## src/rtl/dac_wave_generator_if.sv

```systemverilog
// Avalon ST source bundle for the DAC waveform generator: one sample beat
// carrying the channel number alongside the unsigned sample value.
interface dac_wave_generator_if #(
    parameter int DATA_WIDTH   = 14,
    parameter int NUM_CHANNELS = 2
);
    localparam int CH_WIDTH = (NUM_CHANNELS > 1) ? $clog2(NUM_CHANNELS) : 1;

    // A beat transfers on any cycle where asoValid and asoRdy are both high;
    // once raised, asoValid/asoChannel/asoData hold unchanged until that cycle.
    logic                  asoValid;
    logic [CH_WIDTH-1:0]   asoChannel;
    logic [DATA_WIDTH-1:0] asoData;
    logic                  asoRdy;

    modport master (output asoValid, output asoChannel, output asoData, input asoRdy);
    modport slave  (input asoValid, input asoChannel, input asoData, output asoRdy);
endinterface

```

## src/rtl/dac_wave_generator.sv

```systemverilog
// Multi-channel bring-up waveform source: once per sample period it emits one
// beat per channel (saw, triangle, square or constant) with full backpressure.
module dac_wave_generator #(
    parameter int CE_DIVIDER    = 125,
    parameter int DATA_WIDTH    = 14,
    parameter int NUM_CHANNELS  = 2,
    parameter int INCREASE_RATE = 1,
    localparam int CH_WIDTH     = (NUM_CHANNELS > 1) ? $clog2(NUM_CHANNELS) : 1
) (
    input  logic                  clk,
    input  logic                  reset,
    input  logic                  enable,
    input  logic                  cfgWrite,
    input  logic [CH_WIDTH-1:0]   cfgChannel,
    input  logic [2:0]            cfgMode,
    input  logic [DATA_WIDTH-1:0] cfgStep,
    input  logic                  clrOverrun,
    dac_wave_generator_if.master  aso,
    output logic                  overrun,
    output logic                  fsm_state
);
    localparam int DIV_W = (CE_DIVIDER > 1) ? $clog2(CE_DIVIDER) : 1;
    localparam logic [DIV_W-1:0]      DIV_LAST = DIV_W'(CE_DIVIDER - 1);
    localparam logic [CH_WIDTH-1:0]   CH_LAST  = CH_WIDTH'(NUM_CHANNELS - 1);
    localparam logic [DATA_WIDTH-1:0] MAX      = '1;

    localparam logic [2:0] M_SAW_UP   = 3'd0;
    localparam logic [2:0] M_SAW_DOWN = 3'd1;
    localparam logic [2:0] M_TRIANGLE = 3'd2;
    localparam logic [2:0] M_SQUARE   = 3'd3;
    localparam logic [2:0] M_CONST    = 3'd4;

    typedef enum logic {IDLE = 1'b0, SEND = 1'b1} state_t;

    state_t                state;
    logic [DIV_W-1:0]      divider;
    logic [DATA_WIDTH-1:0] acc  [NUM_CHANNELS];
    logic [DATA_WIDTH-1:0] step [NUM_CHANNELS];
    logic [2:0]            mode [NUM_CHANNELS];
    logic [NUM_CHANNELS-1:0] dir_down;
    logic                  skip_update;

    logic                  tick;
    logic                  handshake;
    logic                  cfg_hit;
    logic [CH_WIDTH-1:0]   cur_ch;
    logic [CH_WIDTH-1:0]   load_ch;
    logic [DATA_WIDTH-1:0] load_sample;
    logic                  hs_update;

    function automatic logic [DATA_WIDTH-1:0] sample_of(
        input logic [2:0] m, input logic [DATA_WIDTH-1:0] a, input logic [DATA_WIDTH-1:0] s);
        case (m)
            M_SAW_UP, M_SAW_DOWN, M_TRIANGLE: sample_of = a;
            M_SQUARE:                         sample_of = a[DATA_WIDTH-1] ? MAX : '0;
            M_CONST:                          sample_of = s;
            default:                          sample_of = '0;
        endcase
    endfunction

    function automatic logic [DATA_WIDTH-1:0] next_acc(
        input logic [2:0] m, input logic [DATA_WIDTH-1:0] a, input logic [DATA_WIDTH-1:0] s,
        input logic d);
        case (m)
            M_SAW_UP, M_SQUARE: next_acc = a + s;
            M_SAW_DOWN:         next_acc = a - s;
            M_TRIANGLE: begin
                if (!d) next_acc = (a >= MAX - s) ? MAX : a + s;
                else    next_acc = (a <= s) ? '0 : a - s;
            end
            default:            next_acc = a;
        endcase
    endfunction

    function automatic logic next_dir(
        input logic [2:0] m, input logic [DATA_WIDTH-1:0] a, input logic [DATA_WIDTH-1:0] s,
        input logic d);
        if (m == M_TRIANGLE) begin
            if (!d) next_dir = (a >= MAX - s);
            else    next_dir = !(a <= s);
        end else begin
            next_dir = d;
        end
    endfunction

    always_comb begin
        tick      = (divider == DIV_LAST);
        handshake = aso.asoValid & aso.asoRdy;
        cfg_hit   = cfgWrite && (32'(cfgChannel) < NUM_CHANNELS);
        cur_ch    = aso.asoChannel;
        load_ch   = (state == IDLE) ? '0 : cur_ch + CH_WIDTH'(1);
        // A config landing on the beat being loaded this edge must shape that beat.
        if (cfg_hit && cfgChannel == load_ch)
            load_sample = sample_of(cfgMode, '0, cfgStep);
        else
            load_sample = sample_of(mode[load_ch], acc[load_ch], step[load_ch]);
        hs_update = handshake && !skip_update && !(cfg_hit && cfgChannel == cur_ch);
    end

    assign fsm_state = state;

    always_ff @(posedge clk) begin
        if (reset) begin
            state          <= IDLE;
            divider        <= '0;
            aso.asoValid   <= 1'b0;
            aso.asoChannel <= '0;
            aso.asoData    <= '0;
            overrun        <= 1'b0;
            skip_update    <= 1'b0;
            dir_down       <= '0;
            for (int i = 0; i < NUM_CHANNELS; i++) begin
                acc[i]  <= '0;
                mode[i] <= M_SAW_UP;
                step[i] <= DATA_WIDTH'(INCREASE_RATE);
            end
        end else begin
            divider <= tick ? '0 : divider + DIV_W'(1);
            if (clrOverrun) overrun <= 1'b0;

            case (state)
                IDLE: begin
                    if (tick && enable) begin
                        state          <= SEND;
                        aso.asoValid   <= 1'b1;
                        aso.asoChannel <= '0;
                        aso.asoData    <= load_sample;
                    end
                end
                SEND: begin
                    if (tick) overrun <= 1'b1;
                    if (handshake) begin
                        skip_update <= 1'b0;
                        if (hs_update) begin
                            acc[cur_ch]      <= next_acc(mode[cur_ch], acc[cur_ch], step[cur_ch], dir_down[cur_ch]);
                            dir_down[cur_ch] <= next_dir(mode[cur_ch], acc[cur_ch], step[cur_ch], dir_down[cur_ch]);
                        end
                        if (cur_ch == CH_LAST) begin
                            aso.asoValid <= 1'b0;
                            state        <= IDLE;
                        end else begin
                            aso.asoChannel <= load_ch;
                            aso.asoData    <= load_sample;
                        end
                    end else if (cfg_hit && cfgChannel == cur_ch) begin
                        // The stalled beat predates the new config, so its
                        // eventual handshake must not advance the fresh accumulator.
                        skip_update <= 1'b1;
                    end
                end
                default: state <= IDLE;
            endcase

            if (cfg_hit) begin
                mode[cfgChannel]     <= cfgMode;
                step[cfgChannel]     <= cfgStep;
                acc[cfgChannel]      <= '0;
                dir_down[cfgChannel] <= 1'b0;
            end
        end
    end
endmodule

```

## src/flat_wrapper.sv

```systemverilog
// flat-port wrapper written by rule: the top's interface ports become plain ports
module dac_wave_generator_flat 
#(
    parameter int CE_DIVIDER    = 125,
    parameter int DATA_WIDTH    = 14,
    parameter int NUM_CHANNELS  = 2,
    parameter int INCREASE_RATE = 1,
    localparam int CH_WIDTH     = (NUM_CHANNELS > 1) ? $clog2(NUM_CHANNELS) : 1
)
  (clk, reset, enable, cfgWrite, cfgChannel, cfgMode, cfgStep, clrOverrun, overrun, fsm_state, aso_asoValid, aso_asoChannel, aso_asoData, aso_asoRdy);
  dac_wave_generator_if #(.DATA_WIDTH(DATA_WIDTH), .NUM_CHANNELS(NUM_CHANNELS)) aso_i ();
  input  logic clk;
  input  logic reset;
  input  logic enable;
  input  logic cfgWrite;
  input  logic [CH_WIDTH-1:0] cfgChannel;
  input  logic [2:0] cfgMode;
  input  logic [DATA_WIDTH-1:0] cfgStep;
  input  logic clrOverrun;
  output logic overrun;
  output logic fsm_state;
  output wire logic [$bits(aso_i.asoValid)-1:0] aso_asoValid;
  output wire logic [$bits(aso_i.asoChannel)-1:0] aso_asoChannel;
  output wire logic [$bits(aso_i.asoData)-1:0] aso_asoData;
  input wire logic [$bits(aso_i.asoRdy)-1:0] aso_asoRdy;
  assign aso_asoValid = aso_i.asoValid;
  assign aso_asoChannel = aso_i.asoChannel;
  assign aso_asoData = aso_i.asoData;
  assign aso_i.asoRdy = aso_asoRdy;
  dac_wave_generator #(.CE_DIVIDER(CE_DIVIDER), .DATA_WIDTH(DATA_WIDTH), .NUM_CHANNELS(NUM_CHANNELS), .INCREASE_RATE(INCREASE_RATE)) u_core (.clk(clk), .reset(reset), .enable(enable), .cfgWrite(cfgWrite), .cfgChannel(cfgChannel), .cfgMode(cfgMode), .cfgStep(cfgStep), .clrOverrun(clrOverrun), .aso(aso_i), .overrun(overrun), .fsm_state(fsm_state));
endmodule
```

## config.mk

```make
export PLATFORM = ihp-sg13g2
export DESIGN_NAME = dac_wave_generator_flat
export DESIGN_NICKNAME = d
export VERILOG_FILES = /design/src/rtl/dac_wave_generator_if.sv /design/src/rtl/dac_wave_generator.sv /design/src/flat_wrapper.sv
export SDC_FILE = /design/constraint.sdc
export NUM_CORES = 1
export LEC_CHECK = 0
export BUFFER_PORTS_ARGS = -buffer_cell sg13g2_buf_2
export CAP_MARGIN = 20
export CORE_MARGIN = 20
export CORE_UTILIZATION = 34
export CTS_BUF_LIST = sg13g2_buf_4 sg13g2_buf_8
export DETAILED_ROUTE_END_ITERATION = 7
export PLACE_DENSITY = 0.55
export SYNTH_ARGS = -nofsm -noshare
export SYNTH_HDL_FRONTEND = slang
export SYNTH_SLANG_ARGS = --single-unit
```

## constraint.sdc

```tcl
create_clock -name clk -period 1.9 [get_ports clk]
set_input_delay 0.095 -clock clk [delete_from_list [all_inputs] [get_ports clk]]
set_output_delay 0.095 -clock clk [all_outputs]
set_load 0.005 [all_outputs]
```

==> results of run 1 <==
## what timing repair did
item,in CTS,in global routing
setup buffers,15,16
gates resized for setup,9,46
pin swaps,18,46
setup endpoints to repair,27,30
## where the power goes
| group | switching [mW] | internal [mW] |
|---|---|---|
| clock | 0.526 | 0.660 |
| sequential | 0.0327 | 2.64 |
| combinational | 0.270 | 0.206 |
## how the worst max path moves through the flow
| stage | endpoint | depth (start not counted) | slack [ns] | start |
|---|---|---|---|---|
| 2_1_floorplan | u_core.acc[1][7]$_SDFFE_PP0P_ | 12 | 0.12 | flip-flop |
| 5_1_grt | u_core.acc[0][7]$_SDFFE_PP0P_ | 13 | -0.17 | flip-flop |
| 6_report | u_core.acc[0][11]$_SDFFE_PP0P_ | 16 | -0.06 | flip-flop |
| 3_5_place_dp | u_core.acc[1][13]$_SDFFE_PP0P_ | 12 | -0.17 | flip-flop |
| 3_3_place_gp | u_core.acc[1][13]$_SDFFE_PP0P_ | 12 | -0.15 | flip-flop |
| 4_1_cts | u_core.acc[1][7]$_SDFFE_PP0P_ | 13 | -0.02 | flip-flop |
## registers in the layout, summed over array words and instances, names as in the netlist, named ones only
name,count
u_core.aso.asoData,14
u_core.step,28
u_core.aso.asoValid,1
u_core.divider,7
u_core.aso.asoChannel,1
u_core.skip_update,1
u_core.overrun,1
u_core.fsm_state,1
u_core.acc,28
u_core.dir_down,2
u_core.mode,6
## cells by family (layout without fill, tap and decap cells)
logic type / Yosys count / count (layout)
AOI/OAI and AO/OA: 267 / 267
xor gates and xnor gates: 62 / 62
other: 1 / 91
muxes: 90 / 90
buffers and inverters: 149 / 385
DFF: 91 / 91
and+or+nand+nor: 393 / 393
## metal layers
metal	part of all wire (%)	global-route usage, %	up-vias
Metal1	-	-	4237
Metal2	48	17.6	3708
Metal3	48	13.6	201
Metal4	3.9	0.320	4
Metal5	0.090	0	-
## Yosys cell counts (23+ instances only)
cell             instances
sg13g2_nand2_1         121
sg13g2_o21ai_1         119
sg13g2_dfrbpq_1         91
sg13g2_mux2_1           87
sg13g2_nor2_1           73
sg13g2_a21oi_1          66
sg13g2_buf_1            49
sg13g2_xnor2_1          44
sg13g2_nor2b_1          41
sg13g2_buf_2            38
sg13g2_a22oi_1          36
sg13g2_nand3_1          27
sg13g2_nand2b_1         25
sg13g2_nor3_1           25
sg13g2_a221oi_1         24
sg13g2_and2_1           23
## final cells by class
cell class,instances,area share [%]
clock buffer,17,2.29
clock inverter,5,0.155
inverter,23,0.798
multi-input combinational,812,50.0
sequential,91,25.5
tie,91,3.77
timing repair buffer,340,17.5
## worst register-to-register path, stage delays in order (launching register included)
cell	delay, ns
sg13g2_dfrbpq_2	0.20
sg13g2_buf_8	0.09
sg13g2_inv_8	0.04
sg13g2_buf_8	0.09
sg13g2_buf_16	0.07
sg13g2_mux2_1	0.17
sg13g2_a221oi_1	0.10
sg13g2_o21ai_1	0.12
sg13g2_buf_8	0.11
sg13g2_buf_1	0.07
sg13g2_a221oi_1	0.14
sg13g2_buf_2	0.12
sg13g2_or2_1	0.07
sg13g2_nand3_1	0.08
sg13g2_a221oi_1	0.16
sg13g2_buf_2	0.14
sg13g2_a21oi_1	0.06
## per-stage QoR
stage / setup WS (ns) / setup TNS (ns) / hold WS (ns) / std cells
after global placement: -0.154 / -1.59 / 0.269 / 1328
final: -0.0574 / -0.267 / 0.0288 / 1379
after global routing: -0.168 / -2.79 / 0.00487 / 1379
after detailed placement: -0.168 / -2.39 / 0.273 / 1328
after CTS: -0.0211 / -0.0378 / 0.00494 / 1364
after floorplan: 0.115 / 0 / 0.191 / 1143
==> run summary, run 1 <==
The run finished, with violations left. The checks that failed: max-fanout violations, negative setup slack. The worst max-slew margin expressed relative to the limit is 75.9%. At the worst endpoint, the required time is 2.01 ns. The category of cells accounting for the largest share of critical-path delay is buffers and inverters. The synthesized netlist devotes 18.4% of its cell area to compound gates. The post-synthesis xor/xnor area fraction is 6.15%.

The sequential element share of the synthesized area came out at 30.4%. The startpoint of the most critical hold path is cfgMode[2]. The H-tree was split into 4 levels. The via count is 8150. The setup path with the least slack is of type flip-flop to flip-flop. sg13g2_dfrbpq_1 takes more of the synthesized area than any other cell.

The final standard cell area without fillers is 0.0175 mm^2. The area of combinational cells with multiple inputs came out at 0.00876 mm^2. Summing the areas of all and, or, nand and nor instances in the mapped netlist gives 23.0% of the synthesized area. The largest fanout on the critical path is 7. The hold-critical path depth is 3. The fmax came out at 511 MHz.

The yosys synthesis warning count is 1. TritonCTS built the clock tree. The max-fanout violation count came to 1. Dividing the detail-routed wire length by the instance count gives 25.9 um. The number of distinct library cell variants in the gate-level netlist after synthesis came out at 37.

The die height came out at 248 um. The final layout net count is 1400. The completed layout was analyzed and its total power is 4.34 mW. The total leakage power is 1620 nW. The buffer and inverter count on the worst path is 8.

After detailed placement, the total cell area comes to 0.0165 mm^2. The slowest stage of the critical path is the sg13g2_dfrbpq_2 cell. The count of pins on the block boundary came out at 42.

The number of fill cells in the layout came out at 2740. For the finished layout, the period the worst path requires is 1.96 ns. The number of buffers on the longest clock path is 2. The number of antenna violations at the first check in global routing was 0. The amount of wire on Metal3 after detailed routing came out at 17300 um. The reg-to-reg setup timing slack came out at -0.06 ns. The flip-flop and latch count after synthesis is 91. Hold repair after CTS inserted 0 buffers. The clock root buffer is sg13g2_buf_8.

The via count of the first global-routing pass came to 8507. Of the post-synthesis cell area, the part taken by muxes is 11.2%. The post-synthesis to final-layout area growth came out at 19.6%. After synthesis, the largest area contributor takes up 30.4% of total cell area. The total congestion overflow after global routing came out at 0. The path class of the tightest hold or removal check is input pin to flip-flop. The placer congestion estimate came out at 0.517. The die covers 0.0613 mm^2.

The global-route usage over all layers is 7.78%. For this floorplan the total number of well-tap instances is 0. The pin count of the biggest net entering global routing is 17. The final number of hold-violating endpoints was 0.

The mean cell area of the mapped netlist is 13.9 um^2. The number of cells on the worst reg-to-reg path is 16. The worst path arrival time is 2.07 ns.

The clock network latency to the later pin of the worst-skew pair is 0.24 ns. The most frequent standard cell in the layout excluding fill and tap cells is sg13g2_buf_1. The wire length on Metal2 came out at 17000 um. The largest single stage delay on the critical path is 0.20 ns. For this run, the detailed router's first-pass iteration total came to 4. Setup repair after global routing could not meet its margin everywhere. The fraction of final layout cells with drive strength greater than 1 came out at 12.5%. Wires add up to 35700 um. The horizontal die dimension came out at 248 um. The number of DRC violations after detailed-routing iteration 0 is 451. The core area is 0.0423 mm^2. The area occupied by registers came out at 0.00447 mm^2. The starting density of the core came out at 34.6%. The largest clock skew in the final design is 0.00769 ns. The max-cap violation count is 0.

The largest family of logic cells by synthesized area is simple AND/OR/NAND/NOR gates. The wire length of the first global-routing pass came out at 55200 um. The cell area after synthesis came out at 0.0146 mm^2. The number of routed nets with antenna violations is 0. Setup violations remaining at the end of the flow were counted as 9. After synthesis, the cell types taking the most area are sg13g2_dfrbpq_1 (30%), sg13g2_mux2_1 (11%), sg13g2_o21ai_1 (7.4%). The number of pins exceeding their max-slew limit in the final report came to 0. The number of rows in the core area is 54. Counting every sink on the clock net gives 91. The antenna diode count is 0. The clock edge transition at the registers on the reported setup and hold paths is 0.04 ns. Walking the worst path, the cells encountered are buf_8 -> inv_8 -> buf_8 -> buf_16 -> mux2_1 -> a221oi_1 -> o21ai_1 -> buf_8 -> buf_1 -> a221oi_1 -> buf_2 -> or2_1 -> nand3_1 -> a221oi_1 -> buf_2 -> a21oi_1. The worst register-to-register path ends at u_core.acc[0][11]$_SDFFE_PP0P_. Power spread over the standard cell area amounts to 248 mW/mm^2. The average vias per placed instance came out at 5.91. The routed length on Metal4 came out at 1400 um. In the synthesized netlist, the number of instances is 1053. STA classifies the critical path endpoint as a flip-flop. The number of buffers added on ports came out at 41. Once routing completed, OpenROAD measured the worst setup slack at -0.0574 ns. In the routed design, unresolved DRC markers number 0. STA classifies the critical path startpoint as a flip-flop. For hold timing, the worst endpoint is u_core.mode[0][2]$_SDFFCE_PN0P_.

The leading register cell type out of synthesis is sg13g2_dfrbpq_1. The detailed placer's ending HPWL came out at 29300 um. The final standard cell utilization of the core is 41.4%.

In the layout the commonest cells are sg13g2_buf_1 (231), sg13g2_o21ai_1 (119), sg13g2_nand2_1 (118), sg13g2_tiehi (91), sg13g2_dfrbpq_1 (87). The pin slew with the least headroom to its limit came out at 0.604 ns. The number of buffers inserted during clock tree synthesis is 17.

The ratio of final minimum period to clock period is 103%. The worst-case vdd ir drop is 0.00592 V.
No activity file was read; power rests on OpenSTA's default activity.
==> inputs of run 2 (changes only) <==
--- a/config.mk
+++ b/config.mk
@@ -7,3 +7,3 @@
 export LEC_CHECK = 0
-export BUFFER_PORTS_ARGS = -buffer_cell sg13g2_buf_2
+export BUFFER_PORTS_ARGS = -buffer_cell sg13g2_buf_1
 export CAP_MARGIN = 20
==> constraint.sdc (replaced) <==
create_clock -name clk -period 1.9 [get_ports clk]
set_input_delay 0.38 -clock clk [delete_from_list [all_inputs] [get_ports clk]]
set_output_delay 0.38 -clock clk [all_outputs]
set_load 0.005 [all_outputs]
==> run 2 against run 1 <==
  * The run still ends with max-fanout violations, negative setup slack unresolved
  * Clock skew rose by 0.0025 ns
  * Critical path depth fell by 4
  * Global-route usage barely moved
  * Maximum frequency fell by 2.0%
  * Critical endpoint is now u_core.acc[1][1]$_SDFFE_PP0P_
==> run summary, run 2 (synthesis gave the netlist of run 1 again) <==
The flow ran to the end, but the final reports show violations. The final reports fail on max-fanout violations, negative setup slack. The detailed placer's ending HPWL came out at 29300 um (about the same). The worst setup margin came out at -0.0965 ns (-0.0390 ns). The post-detailed-routing wire length is 36400 um (+1.9%). The average vias per placed instance is 5.93 (+0.41%). The number of buffers added to fix hold violations after cts is 0 (unchanged). The overall die area is 0.0613 mm^2 (unchanged).

The via count of the first global-routing pass is 8351 (-1.8%). The worst setup path is of the flip-flop to flip-flop kind. The largest fanout on the critical path is 4 (-3). The power spent charging and discharging nets came out at 0.840 mW (+1.3%).

The pin count of the biggest net entering global routing came out at 17 (unchanged). The final standard cell area without fillers was 0.0176 mm^2 (+0.62%). The max-cap violation count is 0 (unchanged). The pin slew with the least headroom to its limit came out at 0.450 ns (-0.154 ns). In the final layout, the registers with the most flip-flops are u_core.acc: 28 flops, u_core.step: 28 flops, u_core.aso.asoData: 14 flops. The fmax came out at 501 MHz (-2.0%).

The worst path arrival time came to 2.11 ns (+0.04 ns). The internal power component was 3.51 mW (about the same). The final standard cell utilization of the core is 41.6% (+0.26 points). The count of pins on the block boundary is 42 (unchanged). The number of cells in the finished layout apart from fillers is 1400 (+1.5%). The largest clock skew in the final design is 0.0102 ns (+0.00249 ns). The final routed DRC violation total is 0 (unchanged).

The final number of hold-violating endpoints came out at 0 (unchanged). The wire length on Metal2 came to 17600 um (+3.4%). The standard cell area after detailed placement came out at 0.0165 mm^2 (-0.48%).

The wire length of the first global-routing pass came out at 55300 um (about the same). The worst-case vdd ir drop is 0.00895 V (+51%). The fraction of final layout cells with drive strength greater than 1 is 9.86% (-2.6 points).

The number of routed nets with antenna violations is 0 (unchanged). In this run the worst hold path is classified as flip-flop to flip-flop. The deepest level of the CTS H-tree came out at 4 (unchanged). The post-synthesis to final-layout area growth came out at 20.4%. The cell sitting at the root of the clock tree is a sg13g2_buf_8. The core area came out at 0.0423 mm^2 (unchanged). The count of TritonRoute iterations in the first routing pass is 4 (unchanged). The power consumption is 4.35 mW (+0.22%). The routed length on Metal4 is 1520 um (+8.7%).

The number of tap cells inserted is 0 (unchanged). The placer congestion estimate came out at 0.521 (+0.73%). The number of buffers inserted during clock tree synthesis came to 17 (unchanged). The max-fanout violation count is 1 (unchanged). The detail-routed net length per standard cell is 26.0 um (+0.38%). The layer flagged by global routing as most heavily used is Metal2. The CTS sink count came out at 91 (unchanged).

The logic gate share of total power came out at 11.1% (about the same). The worst setup path is captured at a flip-flop. The reg-to-reg setup timing slack is -0.1 ns (-0.04 ns). The antenna diode count is 0 (unchanged).

The routing usage on Metal3 was 13.3% (-0.38 points). The amount of wire on Metal3 after detailed routing is 17300 um (about the same). The sequential group share of total power is 61.5% (about the same). The most frequent standard cell in the layout excluding fill and tap cells is sg13g2_buf_1.

The minimum clock period is 2.00 ns (+0.0390 ns). The number of rows in the core area was 54 (unchanged). The kind of launch point of the worst setup path is a flip-flop.

The number of buffers on the longest clock path came out at 2 (unchanged). The total congestion overflow after global routing came out at 0 (unchanged). The Metal4 routing resource usage after global routing is 0.334% (+0.014 points). Setup repair after global routing could not meet its margin everywhere. The number of instances in the placed design is 1338 (+0.75%).

The ratio of total power to cell area came out at 247 mW/mm^2 (-0.40%). The number of DRC violations after detailed-routing iteration 0 is 343 (-24%). The number of pins exceeding their max-slew limit in the final report is 0 (unchanged). In the layout the commonest cells are sg13g2_buf_1 (281), sg13g2_o21ai_1 (119), sg13g2_nand2_1 (118), sg13g2_tiehi (91), sg13g2_dfrbpq_1 (89). The via count is 8308 (+1.9%).

The starting density of the core came out at 34.6% (unchanged). The total leakage power came out at 1610 nW (-0.92%). The switching power as a share of total power was 19.3% (+0.21 points). The die height came out at 248 um (unchanged).

The data required time at the worst endpoint is 2.02 ns (about the same). The total setup violations reported at the end of the flow came to 17 (+8). The worst max-slew margin expressed relative to the limit came out at 82.1% (+6.2 points).

The horizontal die dimension is 248 um (unchanged). The global-route usage over all layers was 7.79% (+0.0094 points). The number of buffers added on ports came out at 41 (unchanged). The number of antenna violations at the first check in global routing is 0 (unchanged).

TritonCTS built the clock tree. The ratio of final minimum period to clock period was 105% (+2.1 points). The final layout net count was 1421 (+1.5%).

The clock edge transition at the registers on the reported setup and hold paths came out at 0.03 ns (about the same). The clock network power share came out at 27.4% (about the same). The clock network latency to the later pin of the worst-skew pair came out at 0.24 ns (about the same). The Metal2 layer usage reported by global route is 18.1% (+0.51 points).
## run 2: cell count changes in the layout (fill, tap and decap cells not counted), sizes merged
cell,delta
buf,+21
## run 2: layer usage
metal	up-vias	share of wire (%)
Metal5	-	0.066
Metal2	3810	48
Metal1	4286	-
Metal3	207	48
Metal4	5	4.2
## run 2: metrics by stage
step,TNS (ns),setup slack [ns],hold WS (ns)
2_1_floorplan,0,0.115,0.271
3_3_place_gp,-2.50,-0.299,0.284
3_5_place_dp,-3.30,-0.274,0.288
4_1_cts,-0.220,-0.0305,0.297
5_1_grt,-4.55,-0.206,0.310
6_report,-0.696,-0.0965,0.304
## run 2: final timing paths
check	start	endpoint	depth (start not counted)
setup / recovery	flip-flop	u_core.acc[1][1]$_SDFFE_PP0P_	12
hold / removal	u_core.skip_update$_SDFFE_PP0P_	u_core.skip_update$_SDFFE_PP0P_	2
setup reg to reg	flip-flop	u_core.acc[1][1]$_SDFFE_PP0P_	12
hold reg to reg	u_core.skip_update$_SDFFE_PP0P_	u_core.skip_update$_SDFFE_PP0P_	2
## run 2: worst max-delay path, stage by stage (launching register included)
cell and delay (ns):
sg13g2_dfrbpq_2 0.22, sg13g2_buf_2 0.10, sg13g2_mux2_2 0.19, sg13g2_xnor2_1 0.11, sg13g2_nand4_1 0.19, sg13g2_or4_1 0.26, sg13g2_nand2b_2 0.04, sg13g2_a22oi_1 0.10
sg13g2_buf_2 0.14, sg13g2_buf_8 0.09, sg13g2_a221oi_1 0.22, sg13g2_a21oi_1 0.12, sg13g2_and2_1 0.10
## run 2: power groups by stage
stage                     sequential, mW  clock, mW  combinational (mW)
after global routing                2.67       1.30               0.531
final                               2.67       1.19               0.483
after detailed placement            2.70          0               0.453
after CTS                           2.67       1.23               0.464
after floorplan                     2.68          0               0.328
after global placement              2.70          0               0.452
## run 2: timing repair
| action | 4_1_cts | 5_1_grt |
|---|---|---|
| setup buffers | 26 | 20 |
| endpoints found under the setup margin | 30 | 30 |
| gates resized for setup | 30 | 39 |
| pin swaps | 28 | 49 |
## run 2: cell type report
cell class / instances / area [um^2]
Fill cell: 2761 / 24700
Multi-Input combinational cell: 812 / 8760
Timing Repair Buffer: 361 / 3160
Inverter: 23 / 154
Tie cell: 91 / 660
Clock inverter: 5 / 27.2
Sequential cell: 91 / 4460
Clock buffer: 17 / 401
